`config.mk`:
```
export PLATFORM = ihp-sg13g2
export DESIGN_NAME = scpu_dump_tx
export DESIGN_NICKNAME = d
export VERILOG_FILES = /design/src/rtl/scpu_dump_pkg.sv /design/src/rtl/scpu_dump_fifo.sv /design/src/rtl/scpu_dump_tx.sv
export SDC_FILE = /design/constraint.sdc
export NUM_CORES = 1
export LEC_CHECK = 0
export BUFFER_PORTS_ARGS = -buffer_cell sg13g2_buf_4
export CAP_MARGIN = 30
export CORE_UTILIZATION = 61
export CTS_CLUSTER_DIAMETER = 80
export DETAILED_ROUTE_END_ITERATION = 8
export GPL_TIMING_DRIVEN = 1
export PLACE_DENSITY = 0.82
export SLEW_MARGIN = 20
export SYNTH_ARGS = -nofsm -noshare
export SYNTH_HDL_FRONTEND = slang
export SYNTH_SLANG_ARGS = --single-unit
```
`constraint.sdc`:
```
create_clock -name clk -period 1.4 [get_ports clk]
set_clock_uncertainty 0.1 [all_clocks]
set_input_delay 0.07 -clock clk [delete_from_list [all_inputs] [get_ports clk]]
set_output_delay 0.07 -clock clk [all_outputs]
set_load 0.01 [all_outputs]
```
`src/rtl/scpu_dump_pkg.sv`:
```
// Shared types and frame constants for the CPU state-dump UART serializer.
// Defining SCPU_DUMP_SYNC_EN prefixes every frame with the SYNC_BYTE marker.
package scpu_dump_pkg;

  typedef enum logic [2:0] {
    ST_IDLE,
    ST_LOAD,
    ST_START,
    ST_DATA,
    ST_STOP
  } state_e;

  // {r1, r2, r3}, r1 in the top word.
  typedef logic [95:0] snapshot_t;

  localparam logic [7:0] SYNC_BYTE = 8'hA5;

`ifdef SCPU_DUMP_SYNC_EN
  localparam bit SYNC_EN     = 1'b1;
  localparam int FRAME_BYTES = 13;
`else
  localparam bit SYNC_EN     = 1'b0;
  localparam int FRAME_BYTES = 12;
`endif

endpackage

```
`src/rtl/scpu_dump_fifo.sv`:
```
// Synchronous snapshot FIFO; a push into a full FIFO is still accepted when a
// pop happens in the same cycle, because the popped slot is the one written.
module scpu_dump_fifo
  import scpu_dump_pkg::*;
#(
  parameter int DEPTH = 4
) (
  input  logic      clk,
  input  logic      reset,
  input  logic      push_i,
  input  logic      pop_i,
  input  snapshot_t wdata_i,
  output snapshot_t rdata_o,
  output logic      full_o,
  output logic      empty_o
);

  localparam int          AW      = $clog2(DEPTH);
  localparam logic [AW:0] PTR_ONE = (AW + 1)'(1);

  snapshot_t   mem_q [DEPTH];
  logic [AW:0] wr_q, rd_q;
  logic        do_push, do_pop;

  // Extra pointer MSB tells a full FIFO apart from an empty one.
  assign empty_o = (wr_q == rd_q);
  assign full_o  = (wr_q[AW] != rd_q[AW]) && (wr_q[AW-1:0] == rd_q[AW-1:0]);
  assign do_pop  = pop_i & ~empty_o;
  assign do_push = push_i & (~full_o | do_pop);
  assign rdata_o = mem_q[rd_q[AW-1:0]];

  always_ff @(posedge clk or negedge reset) begin
    if (!reset) begin
      wr_q <= '0;
      rd_q <= '0;
    end else begin
      if (do_push) wr_q <= wr_q + PTR_ONE;
      if (do_pop)  rd_q <= rd_q + PTR_ONE;
    end
  end

  always_ff @(posedge clk) begin
    if (do_push) mem_q[wr_q[AW-1:0]] <= wdata_i;
  end

endmodule

```
`src/rtl/scpu_dump_tx.sv`:
```
// CPU state-dump serializer: snapshots r1..r3 on dump edges, sends 8N1 frames.
// Build option SCPU_DUMP_SYNC_EN adds a leading 0xA5 sync byte to each frame.
//
//   state | meaning
//   IDLE  | waiting for a queued snapshot
//   LOAD  | pop head snapshot into the shift register, byte index 0
//   START | start bit (line low) for one bit time
//   DATA  | 8 data bits, LSB first
//   STOP  | stop bit (line high); next byte or back to IDLE
module scpu_dump_tx
  import scpu_dump_pkg::*;
#(
  parameter int CLKS_PER_BIT = 16,
  parameter int FIFO_DEPTH   = 4
) (
  input  logic        clk,
  input  logic        reset,
  input  logic        dump_i,
  input  logic        halt_i,
  input  logic [31:0] r1_i,
  input  logic [31:0] r2_i,
  input  logic [31:0] r3_i,
  output logic        tx_o,
  output logic        busy_o,
  output logic        overflow_o,
  output logic        done_o
);

  localparam int            TW       = $clog2(CLKS_PER_BIT);
  localparam logic [TW-1:0] T_LAST   = TW'(CLKS_PER_BIT - 1);
  localparam logic [TW-1:0] T_ONE    = TW'(1);
  localparam logic [3:0]    LAST_IDX = 4'(FRAME_BYTES - 1);

  state_e        state_q, state_d;
  logic          dump_q, halted_q, overflow_q, busy_q;
  logic [TW-1:0] timer_q, timer_d;
  logic [2:0]    bit_q, bit_d;
  logic [3:0]    idx_q, idx_d;
  snapshot_t     shreg_q, shreg_d;
  snapshot_t     fifo_rdata;
  logic          req, pop, fifo_full, fifo_empty, tick, tx_bit;
  logic [7:0]    cur_byte;

  // Requests that arrive once the CPU has halted are ignored.
  assign req      = dump_i & ~dump_q & ~halted_q;
  assign pop      = (state_q == ST_LOAD);
  assign tick     = (timer_q == T_LAST);
  assign cur_byte = (SYNC_EN && idx_q == 4'd0) ? SYNC_BYTE : shreg_q[95:88];

  scpu_dump_fifo #(
    .DEPTH(FIFO_DEPTH)
  ) u_fifo (
    .clk    (clk),
    .reset  (reset),
    .push_i (req),
    .pop_i  (pop),
    .wdata_i({r1_i, r2_i, r3_i}),
    .rdata_o(fifo_rdata),
    .full_o (fifo_full),
    .empty_o(fifo_empty)
  );

  always_comb begin
    state_d = state_q;
    timer_d = timer_q;
    bit_d   = bit_q;
    idx_d   = idx_q;
    shreg_d = shreg_q;
    tx_bit  = 1'b1;
    if (state_q inside {ST_START, ST_DATA, ST_STOP}) begin
      timer_d = tick ? '0 : timer_q + T_ONE;
    end
    case (state_q)
      ST_IDLE: begin
        if (!fifo_empty) state_d = ST_LOAD;
      end
      ST_LOAD: begin
        shreg_d = fifo_rdata;
        idx_d   = 4'd0;
        bit_d   = 3'd0;
        timer_d = '0;
        state_d = ST_START;
      end
      ST_START: begin
        tx_bit = 1'b0;
        if (tick) state_d = ST_DATA;
      end
      ST_DATA: begin
        tx_bit = cur_byte[bit_q];
        if (tick) begin
          bit_d = bit_q + 3'd1;
          if (bit_q == 3'd7) state_d = ST_STOP;
        end
      end
      ST_STOP: begin
        if (tick) begin
          if (idx_q == LAST_IDX) begin
            state_d = ST_IDLE;
          end else begin
            idx_d   = idx_q + 4'd1;
            // The sync byte is not held in the shift register.
            if (!(SYNC_EN && idx_q == 4'd0)) shreg_d = shreg_q << 8;
            state_d = ST_START;
          end
        end
      end
      default: state_d = ST_IDLE;
    endcase
  end

  always_ff @(posedge clk or negedge reset) begin
    if (!reset) begin
      state_q    <= ST_IDLE;
      dump_q     <= 1'b0;
      halted_q   <= 1'b0;
      overflow_q <= 1'b0;
      busy_q     <= 1'b0;
      timer_q    <= '0;
      bit_q      <= 3'd0;
      idx_q      <= 4'd0;
      shreg_q    <= '0;
    end else begin
      state_q    <= state_d;
      dump_q     <= dump_i;
      halted_q   <= halted_q | halt_i;
      overflow_q <= overflow_q | (req & fifo_full & ~pop);
      busy_q     <= (state_q != ST_IDLE) | ~fifo_empty;
      timer_q    <= timer_d;
      bit_q      <= bit_d;
      idx_q      <= idx_d;
      shreg_q    <= shreg_d;
    end
  end

  assign tx_o       = tx_bit;
  assign busy_o     = busy_q;
  assign overflow_o = overflow_q;
  assign done_o     = halted_q & fifo_empty & (state_q == ST_IDLE);

endmodule
```
Word-level counts from Yosys, hierarchy flattened:

Memory sizes are Yosys's and may differ from the RTL's.
Cells that the tools add are included.

* bits in registers: 120
* latch bits: 0
* RAM bits: 384
* bits in read-only memories: 0
* input port bits: 100
* logic and storage cells: 84
* memories: 1

Memories
* u_fifo.mem_q: words 4, width 96, rd ports 1, clocked after memory_dff 0, wr ports 1, line scpu_dump_fifo.sv:21 `snapshot_t mem_q [DEPTH];`

* $add $sub $neg: 5
* $mul: 0
* div/mod/pow operators: 0
* $lt $le $gt $ge: 1
* equality and inequality tests: 16
* shift-type cells: 0
* mux-type cells: 23
* bitwise logic cells: 17
* reductions and logical operators: 10

Operators with widths (number)
* two-way mux 96 bit: 2
* one-hot mux 96 bit (2 select lines): 1
* two-way mux 4 bit: 5
* two-way mux 3 bit: 6
* one-hot mux 3 bit (5 select lines): 1
* inequality test 2 bit (second input constant): 5
* adder 3 x 1 -> 3 bit (second input constant): 3
* adder 4 x 1 -> 4 bit (second input constant): 2
* AND 1 bit: 8
* equality test 4 bit (second input constant): 2
* one-hot mux 4 bit (2 select lines): 1
* equality test 3 x 2 -> 1 bit (second input constant): 2
* equality test 3 bit (second input constant): 2
* one-hot mux 3 bit (2 select lines): 1
* nonzero test 2 bit: 3
* nonzero test 3 bit: 2
* inverter 1 bit: 5
* AND reduction 5 bit: 1
* < comparator 3 x 4 -> 1 bit (second input constant): 1
* OR 1 bit: 4
* binary-select mux 1 bit (select 3 bit): 1
* equality test 3 x 1 -> 1 bit (second input constant): 1
* equality test 3 bit: 1
* logical NOT 3 bit: 1
* other kinds (9): 11

Logic depth before layout (Yosys ltp):

Gate-level depths: netlist of run 1.

* word-level depth: 7
* gate-level depth with buffers: 10
* mapped depth without buffers: 4

Modules after synthesis:

A second synthesis of run 1 with hierarchy kept.

* cells, all modules: 1415
* area, all modules: 41856.3 µm²

Modules (own cells, without submodules)
* scpu_dump_fifo: times used 1, cells an instance 965, area each 31332.9 µm²
* scpu_dump_tx: times used 1, cells an instance 450, area each 10523.4 µm²

Worst setup path after synthesis of run 1:

Ideal clock, no wire load.

* kind: reg2reg
* from: reg timer_q[3]
* to: reg shreg_q[37]
* setup time: 0.138 ns
* data arrival time: 1.056 ns
* data required time: 1.162 ns
* path slack: 0.106 ns
* stages on the path, launching flop included: 10
* buffers on the path: 5
* period minus slack after synthesis: 1.294 ns
* cells stage by stage: dfrbpq_1 -> buf_8 -> and4_1 -> buf_8 -> and3_2 -> buf_8 -> a21oi_2 -> buf_8 -> buf_16 -> a221oi_1

* cells in the longest elaborated chain, start to end: 3

Ends and longest elaborated chain
* start: declaration: line scpu_dump_tx.sv:36 `logic [TW-1:0] timer_q, timer_d;`
* start signal: assignment: line scpu_dump_tx.sv:128 `timer_q <= timer_d;`
* equality test 4 bit: line scpu_dump_tx.sv:47 `assign tick = (timer_q == T_LAST);`
* inequality test 2 bit (no source line)
* AND reduction 3 bit (no source line)
* end signal: assignment: line scpu_dump_tx.sv:131 `shreg_q <= shreg_d;`
* end: declaration: line scpu_dump_tx.sv:39 `snapshot_t shreg_q, shreg_d;`

Every way passes these cells.
A chain may end at the register's enable or synchronous reset.

Final worst setup path of run 1:

* from: reg bit_q[2]
* to: out tx_o

* cells in the longest elaborated chain, start to end: 3

Ends and longest elaborated chain
* start: declaration: line scpu_dump_tx.sv:37 `logic [2:0] bit_q, bit_d;`
* start signal: assignment: line scpu_dump_tx.sv:129 `bit_q <= bit_d;`
* binary-select mux 1 bit (select 3 bit): line scpu_dump_tx.sv:89 `tx_bit = cur_byte[bit_q];`
* two-way mux 1 bit (not written as such): line scpu_dump_tx.sv:89
* one-hot mux 1 bit (2 select lines): line scpu_dump_tx.sv:73 `case (state_q)`
* end: declaration: line scpu_dump_tx.sv:23 `output logic tx_o,`

Every way passes these cells. The select of a mux whose other input is x is not followed.

==> tab_implementation.tex, run 1 <==
\begin{tabular}{lr}
\hline
Metric & Value \\
\hline
\multicolumn{2}{l}{\textbf{Clock tree}} \\
\quad Library cell used as clock root buffer & buf\_8 \\
\quad Clock Latency Late Sink & 400 ps \\
\quad Buffers from clock root to sink, at most & 3 \\
\quad Number of H-tree branching levels & 4 \\
\quad TritonCTS clock tree & built \\
\quad CTS Buf Count & 81 \\
\quad Reg clk slew, reported paths & 20 ps \\
\quad \# clock sinks & 504 \\
\multicolumn{2}{l}{\textbf{Timing}} \\
\quad Pins over their fanout limit & 1 \\
\quad Final-report setup violation count & 3 \\
\quad Period Utilization, post-route & 1.02 \\
\quad Number of hold violations in the final report & 0 \\
\quad Number of max-slew violations in the final report & 0 \\
\quad F\_max & 702 MHz \\
\quad Slew of the pin with the lowest slew margin & 270 ps \\
\quad Setup repair after global routing missed its margin & yes \\
\quad Min Tclk post-route & 1420 ps \\
\quad Slew HR & 0.892 \\
\quad Final worst setup slack & -23.5 ps \\
\multicolumn{2}{l}{\textbf{Routing}} \\
\quad DRC & 0 \\
\quad Wire per inst & 31.5 um \\
\quad Final antenna-violating net count & 0 \\
\quad Number of vias per cell & 6.32 \\
\quad DRC violation total after the first TritonRoute iteration & between 1000 and 1500 \\
\quad Pre-Repair DR Iteration Count & 5 \\
\quad Routed wire length & 79600 um \\
\quad Overall via count from detail\_route & 16000 \\
\multicolumn{2}{l}{\textbf{Critical path}} \\
\quad Depth of the most critical reg-to-reg path & 7 \\
\quad Largest fanout of any net on the critical path & 4 \\
\quad Beginning of the worst register-to-register path & u\_fifo.rd\_q[0] \\
\quad CP Data Arrival Time & 1250 ps \\
\quad CP Capture Type & primary output \\
\quad Critical Setup Path Class & reg2out \\
\quad Flop2flop setup slack & -20 ps \\
\quad Critical path launch point type & flop \\
\quad Reg2Reg Capture Point & shreg\_q[64] \\
\quad CP required & 1230 ps \\
\multicolumn{2}{l}{\textbf{Global route}} \\
\quad Total global routing overflow & 0 \\
\quad GR Util All Layers & 0.109 \\
\quad Largest net degree at the start of global routing & 17 \\
\quad Initial antenna violation count & 0 \\
\quad Wire length of the first global-routing pass & 120000 um \\
\quad Number of global-route vias before repair & 16700 \\
\multicolumn{2}{l}{\textbf{Logic synthesis}} \\
\quad Register bit total from synthesis & 504 \\
\quad Fraction of the yosys area taken by sequential cells & 0.564 \\
\quad Largest cells by area after synthesis & dfrbpq\_1 (56\%), mux2\_1 (16\%), mux4\_1 (8.4\%) \\
\quad Fraction of post-synthesis cell area in the top cell type by area & 0.564 \\
\quad Most area-hungry cell type in the Yosys netlist & dfrbpq\_1 \\
\quad Average cell area after synthesis & approximately 26 um2 \\
\quad Number of distinct library cells after synthesis & 35 \\
\quad Syn Inst Count & 1701 \\
\quad Yosys warning count & 1 \\
\quad Cell area after synthesis & 0.0438 mm2 \\
\multicolumn{2}{l}{\textbf{Run status}} \\
\quad Status & finished with violations \\
\quad Violated checks & max-fanout violations, negative setup slack \\
\multicolumn{2}{l}{\textbf{Power}} \\
\quad Peak supply drop & between 0.01 and 0.015 V \\
\quad Total power per unit cell area & roughly 600 mW/mm2 \\
\quad Lkg Pwr & 1540 nW \\
\multicolumn{2}{l}{\textbf{Hold path}} \\
\quad Worst min-delay path class & in2reg \\
\quad Depth of the worst hold-timing path & 2 \\
\quad Critical hold path startpoint & dump\_i \\
\quad End of the worst hold path & dump\_q \\
\multicolumn{2}{l}{\textbf{Layout}} \\
\quad Final non-filler cell area & about 0.055 mm2 \\
\quad Total area of sequential cells & approximately 0.025 mm2 \\
\quad Final instance count without filler cells & approximately 2500 \\
\quad Footprint of the multi-input gates & 0.0155 mm2 \\
\quad Fraction of final layout cells sized beyond drive strength 1 & 0.151 \\
\quad Synthesis-to-finish area growth & 24.9\% \\
\quad Diode count & 0 \\
\quad Final-layout fill cell count & between 2000 and 2500 \\
\quad Layout Utilization & 0.773 \\
\quad Final net count & roughly 2600 \\
\multicolumn{2}{l}{\textbf{Die}} \\
\quad Initial cell density of the core & 0.619 \\
\quad Width of the die & 303 um \\
\quad Standard cell core area & 0.0707 mm2 \\
\quad Cell row count & 70 \\
\quad N\_taps & 0 \\
\quad Number of I/O pins & $\sim$100 \\
\quad Die Span Y & 303 um \\
\quad Die outline area & 0.0917 mm2 \\
\multicolumn{2}{l}{\textbf{Placed design}} \\
\quad Port buffer count & just over 100 \\
\quad Area of placed instances & slightly below 0.05 mm2 \\
\quad HPWL after detailed placement & 55100 um \\
\quad Worst setup timing slack at the placement stage & -40.8 ps \\
\quad Placed Instances & 2299 \\
\quad GPL Wtd Cong & 0.476 \\
\multicolumn{2}{l}{\textbf{Run}} \\
\quad Count of max-cap constraint violations & 0 \\
\hline
\end{tabular}
-- cells by family (layout without fill, tap and decap cells) --
group                     Yosys count  in the layout  synth area share
muxes                             486            486             0.246
DFF                               504            504             0.564
and+or+nand+nor                   310            310            0.0656
xor gates and xnor gates           10             10           0.00332
other                               1            384          0.000166
AOI/OAI and AO/OA                 132            132            0.0395
buffers and inverters             258            703            0.0818
-- worst max-delay path by stage --
stage          depth (start not counted)  slack (ps)     endpoint            from
2_1_floorplan                          9         110  shreg_q[37]      timer_q[3]
3_5_place_dp                           6         -40  shreg_q[58]  u_fifo.rd_q[1]
6_report                               5         -20         tx_o        bit_q[2]
3_3_place_gp                           6          -9  shreg_q[63]  u_fifo.rd_q[1]
4_1_cts                                5        -110         tx_o        bit_q[2]
5_1_grt                                5        -160         tx_o        bit_q[2]
-- stage by stage --
step	setup TNS [ps]	power, mW	hold WS (ps)
6_report	-57.7	33.4	146
4_1_cts	-203	33.4	85.9
5_1_grt	-5980	34.0	96.3
3_3_place_gp	-15.9	20.6	90.5
2_1_floorplan	0	20.2	2.23
3_5_place_dp	-233	20.6	95.4
-- synthesized netlist by cell type (all sizes together) --
cell type / n
dfrbpq: 504
mux2: 389
buf: 158
inv: 100
mux4: 97
a221oi: 88
nand2: 88
nand3: 71
nand3b: 64
nor2: 43
o21ai: 20
a21oi: 17
nand4: 12
xnor2: 9
nand2b: 8
and2: 7
nor2b: 5
a22oi: 4
and3: 4
a21o: 3
nor3: 3
and4: 2
or2: 2
or3: 1
tiehi: 1
xor2: 1
-- sequential cells by signal, indices dropped and copies added, names as in the netlist, 3 cells and up --
signal	count
shreg_q	96
u_fifo.rd_q	3
bit_q	3
u_fifo.wr_q	3
timer_q	4
u_fifo.mem_q	384
state_q	3
idx_q	4
-- metal layers --
metal	track usage	routed length, um	up-vias
Metal5	0	1	-
Metal3	0.162	32400	498
Metal1	-	-	7960
Metal2	0.285	43900	7523
Metal4	0.00272	3310	2
-- power breakdown --
part | internal [mW] | switching [mW]
clock | 8.51 | 4.21
combinational | 0.456 | 0.403
sequential | 19.7 | 0.0782
total | 28.7 | 4.69
-- repair_timing --
| item | CTS | global route |
|---|---|---|
| cloned | 0 | 0 |
| setup buffers | 4 | 44 |
| pin swaps | 4 | 17 |
| hold endpoints to repair | 408 | 0 |
| setup endpoints to repair | 46 | 380 |
| resized for setup | 24 | 115 |
| hold buffers | 99 | 0 |
-- layout make-up --
type,count,area share
Clock buffer,83,0.0681
Inverter,100,0.00999
Multi-Input combinational cell,938,0.284
Sequential cell,504,0.452
Tie cell,384,0.0510
Timing Repair Buffer,520,0.136
-- critical path, stage by stage, from the launching register on --
cell	delay [ps]
dfrbpq_2	220
mux4_1	230
nand2b_1	80
nand4_1	40
nand3_1	150
buf_4	130
-- layout by cell type, fill, tap and decap left out, types with 2 or more instances in the layout --
master | synthesis | routed
dlygate4sd3_1 | 0 | 99
a21o_1 | 3 | 3
nand2b_1 | 7 | 7
nand2_1 | 88 | 88
a21oi_2 | 6 | 6
dfrbpq_2 | 0 | 5
mux2_1 | 389 | 389
o21ai_1 | 20 | 20
a221oi_1 | 88 | 88
or2_1 | 2 | 2
nand4_1 | 12 | 12
and2_1 | 7 | 5
buf_2 | 32 | 75
nand3_1 | 71 | 71
and2_2 | 0 | 2
buf_4 | 19 | 129
nor2_1 | 42 | 40
xnor2_1 | 9 | 9
nor3_1 | 3 | 3
and3_1 | 3 | 3
buf_1 | 34 | 141
tiehi | 1 | 384
buf_16 | 23 | 101
nor2_2 | 1 | 3
a21oi_1 | 11 | 11
mux4_1 | 97 | 97
inv_1 | 100 | 99
dfrbpq_1 | 504 | 499
and4_1 | 2 | 2
buf_8 | 50 | 58
a22oi_1 | 4 | 4
nor2b_1 | 4 | 4
nand3b_1 | 64 | 64
Power figures use the tool's default switching activity.
==> inputs of run 2 (changes only) <==
--- a/config.mk
+++ b/config.mk
@@ -5,7 +5,7 @@
 export SDC_FILE = /design/constraint.sdc
 export NUM_CORES = 1
 export LEC_CHECK = 0
-export BUFFER_PORTS_ARGS = -buffer_cell sg13g2_buf_4
+export BUFFER_PORTS_ARGS = -buffer_cell sg13g2_buf_2
 export CAP_MARGIN = 30
 export CORE_UTILIZATION = 61
 export CTS_CLUSTER_DIAMETER = 80
==> tab_implementation.tex, run 2 (same netlist as run 1, synthesis figures left out) <==
\begin{tabular}{lr}
\hline
Metric & Value \\
\hline
\multicolumn{2}{l}{\textbf{Timing}} \\
\quad Number of hold violations in the final report & 0 \\
\quad Final-report setup violation count & 26 \\
\quad Setup repair after global routing missed its margin & yes \\
\quad Period Utilization, post-route & 1.07 \\
\quad Number of max-slew violations in the final report & 0 \\
\quad Slew of the pin with the lowest slew margin & 301 ps \\
\quad Pins over their fanout limit & 1 \\
\quad Slew HR & 0.880 \\
\quad Min Tclk post-route & 1490 ps \\
\quad Final hold slack & around 120 ps \\
\quad F\_max & 669 MHz \\
\quad Final worst setup slack & -94.4 ps \\
\multicolumn{2}{l}{\textbf{Global route}} \\
\quad Wire length of the first global-routing pass & 120000 um \\
\quad GR Util All Layers & 0.109 \\
\quad Initial antenna violation count & 0 \\
\quad Total global routing overflow & 0 \\
\quad Number of global-route vias before repair & about 17000 \\
\quad Largest net degree at the start of global routing & 17 \\
\multicolumn{2}{l}{\textbf{Die}} \\
\quad Initial cell density of the core & 0.619 \\
\quad Die Span Y & 303 um \\
\quad Die outline area & 0.0917 mm2 \\
\quad Number of I/O pins & 104 \\
\quad Width of the die & between 300 and 400 um \\
\quad Standard cell core area & 0.0707 mm2 \\
\quad N\_taps & 0 \\
\quad Cell row count & 70 \\
\multicolumn{2}{l}{\textbf{Clock tree}} \\
\quad Reg clk slew, reported paths & 20 ps \\
\quad \# clock sinks & 504 \\
\quad Clock Latency Late Sink & 410 ps \\
\quad Number of H-tree branching levels & 4 \\
\quad Library cell used as clock root buffer & buf\_8 \\
\quad TritonCTS clock tree & built \\
\quad Buffers from clock root to sink, at most & 3 \\
\quad CTS Buf Count & between 80 and 90 \\
\multicolumn{2}{l}{\textbf{Layout}} \\
\quad Layout Utilization & 0.772 \\
\quad Final net count & 2613 \\
\quad Top library cells by usage in the layout, fill and taps aside & dfrbpq\_1 (501), mux2\_1 (389), tiehi (384) \\
\quad Final-layout fill cell count & 2366 \\
\quad Diode count & 0 \\
\quad Footprint of the multi-input gates & 0.0155 mm2 \\
\quad Fraction of final layout cells sized beyond drive strength 1 & 0.154 \\
\quad Number of flip-flops under the largest register name & roughly 380 \\
\quad Total area of sequential cells & 0.0247 mm2 \\
\quad Final instance count without filler cells & 2531 \\
\quad Synthesis-to-finish area growth & 24.8\% \\
\quad Leading cell type in the layout, fill and taps excluded & dfrbpq\_1 \\
\multicolumn{2}{l}{\textbf{Critical path}} \\
\quad Depth of the most critical reg-to-reg path & 9 \\
\quad Reg2Reg Capture Point & u\_fifo.mem\_q[0][21] \\
\quad Largest fanout of any net on the critical path & 6 \\
\quad CP required & 1230 ps \\
\quad Beginning of the worst register-to-register path & u\_fifo.wr\_q[1] \\
\quad CP Data Arrival Time & 1320 ps \\
\quad Flop2flop setup slack & -20 ps \\
\quad Critical Setup Path Class & reg2out \\
\quad Chain of cells forming the critical path & mux4\_1 > nand2b\_1 > nand4\_1 > nand3\_1 > buf\_2 \\
\quad CP Capture Type & primary output \\
\quad Longest individual stage delay on the worst path & 240 ps \\
\quad Critical path's slowest cell & mux4\_1 \\
\quad Critical path launch point type & flop \\
\multicolumn{2}{l}{\textbf{Routing}} \\
\quad Routed wire length & 80600 um \\
\quad Number of vias per cell & 6.28 \\
\quad DRC violation total after the first TritonRoute iteration & 968 \\
\quad Wire per inst & 31.8 um \\
\quad DRC & 0 \\
\quad Pre-Repair DR Iteration Count & 4 \\
\quad Final antenna-violating net count & 0 \\
\quad Overall via count from detail\_route & 15900 \\
\multicolumn{2}{l}{\textbf{Run status}} \\
\quad Status & finished with violations \\
\quad Violated checks & max-fanout violations, negative setup slack \\
\multicolumn{2}{l}{\textbf{Power}} \\
\quad Lkg Pwr & 1540 nW \\
\quad Total power per unit cell area & 648 mW/mm2 \\
\quad Peak supply drop & 0.0139 V \\
\multicolumn{2}{l}{\textbf{Hold path}} \\
\quad Depth of the worst hold-timing path & 2 \\
\quad Critical hold path startpoint & dump\_i \\
\quad End of the worst hold path & dump\_q \\
\quad Worst min-delay path class & in2reg \\
\multicolumn{2}{l}{\textbf{Placed design}} \\
\quad Placed Instances & 2299 \\
\quad Worst setup timing slack at the placement stage & -97.1 ps \\
\quad GPL Wtd Cong & 0.477 \\
\quad HPWL after detailed placement & 54500 um \\
\quad Port buffer count & 103 \\
\multicolumn{2}{l}{\textbf{Run}} \\
\quad Count of max-cap constraint violations & 0 \\
\hline
\end{tabular}
run 2: per-layer routing:
layer / track usage / up-vias / wire length, um
Metal1: - / 7952 / -
Metal2: 0.281 / 7455 / 44600
Metal3: 0.164 / 480 / 32900
Metal4: 0.00305 / 0 / 3100
Metal5: 0 / - / 0
run 2: cell type report:
class                   count  share of cell area
inverters                 100              0.0102
repair buffers            503               0.121
multi-input cells         938               0.284
clock buffers              99              0.0814
flip-flops and latches    504               0.452
tie cells                 384              0.0510
clock inverters             3            0.000432
run 2: worst max path at each step:
stage	from	to	slack (ps)	depth (start not counted)
2_1_floorplan	timer_q[3]	shreg_q[37]	110	9
3_3_place_gp	halted_q	u_fifo.mem_q[0][66]	-20	6
3_5_place_dp	halted_q	u_fifo.mem_q[0][70]	-100	6
4_1_cts	bit_q[2]	tx_o	-130	5
5_1_grt	bit_q[2]	tx_o	-200	5
6_report	bit_q[2]	tx_o	-90	5
run 2: worst max-delay path, delay by kind of cell (launching register included):
kind / cells / cell delay [ps]
and+or+nand+nor: 3 / 300
buffers and inverters: 1 / 140
muxes: 1 / 240
DFF: 1 / 230
run 2: metrics by stage:
| step | total power, mW | TNS [ps] | cell area (um2) |
|---|---|---|---|
| finish | 35.4 | -348 | 54600 |
| global route | 36.0 | -10170 | 54600 |
| CTS | 35.3 | -201 | 53400 |
| detailed placement | 20.5 | -5050 | 47200 |
| global placement | 20.5 | -96.3 | 47200 |
| floorplan | 20.2 | 0 | 46600 |
run 2: power breakdown:
part           internal (mW)  switching (mW)  total, mW
registers               19.7          0.0794       19.8
logic                  0.403           0.401      0.805
clock network           10.2            4.59       14.8
total                   30.3            5.07       35.4
run 2: what timing repair did:
action                     4_1_cts  5_1_grt
setup endpoints to repair      186      228
setup buffers                    8       23
resized for setup               17      130
pin swaps                        5        6
hold buffers                    99        0
hold endpoints to repair       403        0
==> inputs of run 3 (changes only) <==
--- a/config.mk
+++ b/config.mk
@@ -7,11 +7,12 @@
 export LEC_CHECK = 0
 export BUFFER_PORTS_ARGS = -buffer_cell sg13g2_buf_2
 export CAP_MARGIN = 30
-export CORE_UTILIZATION = 61
+export CORE_UTILIZATION = 56
 export CTS_CLUSTER_DIAMETER = 80
+export CTS_CLUSTER_SIZE = 6
 export DETAILED_ROUTE_END_ITERATION = 8
 export GPL_TIMING_DRIVEN = 1
-export PLACE_DENSITY = 0.82
+export PLACE_DENSITY = 0.77
 export SLEW_MARGIN = 20
 export SYNTH_ARGS = -nofsm -noshare
 export SYNTH_HDL_FRONTEND = slang
==> tab_implementation.tex, run 3 (same netlist as run 1, synthesis figures left out) <==
\begin{tabular}{lr}
\hline
Metric & Value \\
\hline
\multicolumn{2}{l}{\textbf{Die}} \\
\quad Die Span Y & 315 um \\
\quad Initial cell density of the core & 0.569 \\
\quad N\_taps & 0 \\
\quad Standard cell core area & 0.0770 mm2 \\
\quad Cell row count & 73 \\
\quad Die outline area & 0.0990 mm2 \\
\quad Number of I/O pins & 104 \\
\quad Width of the die & 315 um \\
\multicolumn{2}{l}{\textbf{Global route}} \\
\quad Initial antenna violation count & 0 \\
\quad Number of global-route vias before repair & 16700 \\
\quad Wire length of the first global-routing pass & 121000 um \\
\quad GR Util All Layers & 0.103 \\
\quad Total global routing overflow & 0 \\
\quad Largest net degree at the start of global routing & 17 \\
\multicolumn{2}{l}{\textbf{Placed design}} \\
\quad Worst setup timing slack at the placement stage & -286 ps \\
\quad Area of placed instances & roughly 0.047 mm2 \\
\quad HPWL after detailed placement & roughly 55000 um \\
\quad GPL Wtd Cong & between 0.4 and 0.5 \\
\quad Port buffer count & 103 \\
\multicolumn{2}{l}{\textbf{Routing}} \\
\quad Wire per inst & 30.8 um \\
\quad Wl on Metal2 & 42900 um \\
\quad Number of vias per cell & 6.14 \\
\quad Highest layer used for signal routing & Metal4 \\
\quad Overall via count from detail\_route & 15700 \\
\quad DRC violation total after the first TritonRoute iteration & 941 \\
\quad Routed wire length & roughly 79000 um \\
\quad Final antenna-violating net count & 0 \\
\quad Metal4 routed WL & 2810 um \\
\quad Pre-Repair DR Iteration Count & 8 \\
\quad DRC & 0 \\
\quad Total length of routed Metal3 wires & 32900 um \\
\multicolumn{2}{l}{\textbf{Layout}} \\
\quad Number of flip-flops under the largest register name & 384 \\
\quad Fraction of final layout cells sized beyond drive strength 1 & 0.163 \\
\quad Top library cells by usage in the layout, fill and taps aside & dfrbpq\_1 (496), mux2\_1 (389), tiehi (384) \\
\quad Final net count & 2645 \\
\quad Final non-filler cell area & 0.0552 mm2 \\
\quad Final-layout fill cell count & 2909 \\
\quad Diode count & 0 \\
\quad Leading cell type in the layout, fill and taps excluded & dfrbpq\_1 \\
\quad Synthesis-to-finish area growth & 26.2\% \\
\multicolumn{2}{l}{\textbf{Clock tree}} \\
\quad Clock Latency Late Sink & about 330 ps \\
\quad \# clock sinks & 504 \\
\quad TritonCTS clock tree & built \\
\quad CTS Buf Count & 102 \\
\quad Library cell used as clock root buffer & buf\_16 \\
\quad Number of H-tree branching levels & 4 \\
\quad Buffers from clock root to sink, at most & 3 \\
\quad Reg clk slew, reported paths & 20 ps \\
\multicolumn{2}{l}{\textbf{Timing}} \\
\quad Final-report setup violation count & 2 \\
\quad Number of hold violations in the final report & 0 \\
\quad Slew of the pin with the lowest slew margin & between 200 and 250 ps \\
\quad Slew HR & 0.901 \\
\quad Min Tclk post-route & 1410 ps \\
\quad Final worst setup slack & -12.8 ps \\
\quad Pins over their fanout limit & 1 \\
\quad F\_max & 708 MHz \\
\quad Period Utilization, post-route & 1.01 \\
\quad Number of max-slew violations in the final report & 0 \\
\quad Setup repair after global routing missed its margin & yes \\
\quad Final hold slack & between 150 and 200 ps \\
\multicolumn{2}{l}{\textbf{Critical path}} \\
\quad Top cell family by delay on the critical path & simple AND/OR/NAND/NOR gates \\
\quad Critical path's slowest cell & dfrbpq\_2 \\
\quad Longest individual stage delay on the worst path & roughly 190 ps \\
\quad Critical Setup Path Class & reg2out \\
\quad Largest fanout of any net on the critical path & 4 \\
\quad CP required & between 1000 and 1500 ps \\
\quad WP buf/inv & 2 \\
\quad CP Data Arrival Time & 1240 ps \\
\quad CP Capture Type & primary output \\
\quad Critical path launch point type & flop \\
\quad Chain of cells forming the critical path & xnor2\_1 > and2\_2 > buf\_8 > nand4\_1 > nor2\_2 > buf\_2 \\
\multicolumn{2}{l}{\textbf{Power}} \\
\quad Peak supply drop & 0.0171 V \\
\quad Lkg Pwr & approximately 1900 nW \\
\quad Total power per unit cell area & 674 mW/mm2 \\
\multicolumn{2}{l}{\textbf{Run status}} \\
\quad Violated checks & max-fanout violations, negative setup slack \\
\quad Status & finished with violations \\
\multicolumn{2}{l}{\textbf{Hold path}} \\
\quad Worst min-delay path class & reg2reg \\
\multicolumn{2}{l}{\textbf{Run}} \\
\quad Count of max-cap constraint violations & 0 \\
\hline
\end{tabular}
==> run 3: cell types whose count changed in the layout (fill, tap and decap cells not counted), sizes merged <==
cell,previous run,this run
buf,503,529
==> run 3: repair_timing <==
action,4_1_cts,5_1_grt
pin swaps,7,17
endpoints found under the setup margin,179,323
gates resized for setup,33,102
hold endpoints to repair,393,0
setup buffers,7,33
hold buffers,99,0
==> run 3: report_power, final <==
| group | total [mW] | internal [mW] | switching [mW] |
|---|---|---|---|
| sequential | 19.8 | 19.8 | 0.0770 |
| clock | 16.6 | 11.7 | 4.95 |
| combinational | 0.782 | 0.400 | 0.382 |
| total | 37.3 | 31.8 | 5.41 |
==> run 3: final cells by class <==
type | count | area [um2] | share of cell area
Timing Repair Buffer | 515 | 6550 | 0.119
Clock buffer | 113 | 5130 | 0.0928
Clock inverter | 3 | 21.8 | 0.000394
Tie cell | 384 | 2790 | 0.0504
Inverter | 100 | 546 | 0.00989
Sequential cell | 504 | 24700 | 0.447
Multi-Input combinational cell | 938 | 15500 | 0.281
==> run 3: per-layer routing <==
layer   GRT usage  vias to the layer above
Metal5          0                        -
Metal4    0.00103                        0
Metal3      0.155                      412
Metal2      0.265                     7273
Metal1          -                     8018
==> run 3: through the flow <==
step | TNS [ps] | total power, mW | instances | utilization
after floorplan | 0 | 20.2 | 2084 | -
after global placement | -4270 | 20.5 | 2300 | 0.615
after detailed placement | -7520 | 20.5 | 2302 | 0.615
after CTS | -148 | 37.2 | 2524 | 0.706
after global routing | -1890 | 38.0 | 2557 | 0.718
final | -15.9 | 37.3 | 2557 | 0.718
==> run 3: path summary, 6_finish.rpt <==
check / slack (ps) / to / start / cells after the start
worst max register to register: 0 / u_fifo.mem_q[1][43] / u_fifo.rd_q[2] / 9
worst max-delay path: -10 / done_o / u_fifo.wr_q[1] / 6
worst min-delay path: 200 / shreg_q[4] / shreg_q[4] / 2
max in group asynchronous: 390 / shreg_q[1] / reset / 4
worst min register to register: 200 / shreg_q[4] / shreg_q[4] / 2
min in group asynchronous: 290 / shreg_q[89] / reset / 2
==> run 3: worst reg2reg max path, stage by stage, from the launching register on <==
cell      delay [ps]
dfrbpq_2         180
xnor2_1          110
buf_1             90
a21oi_2          170
a21oi_2          140
buf_2            110
buf_8             90
buf_16            80
buf_2             70
mux2_1           130
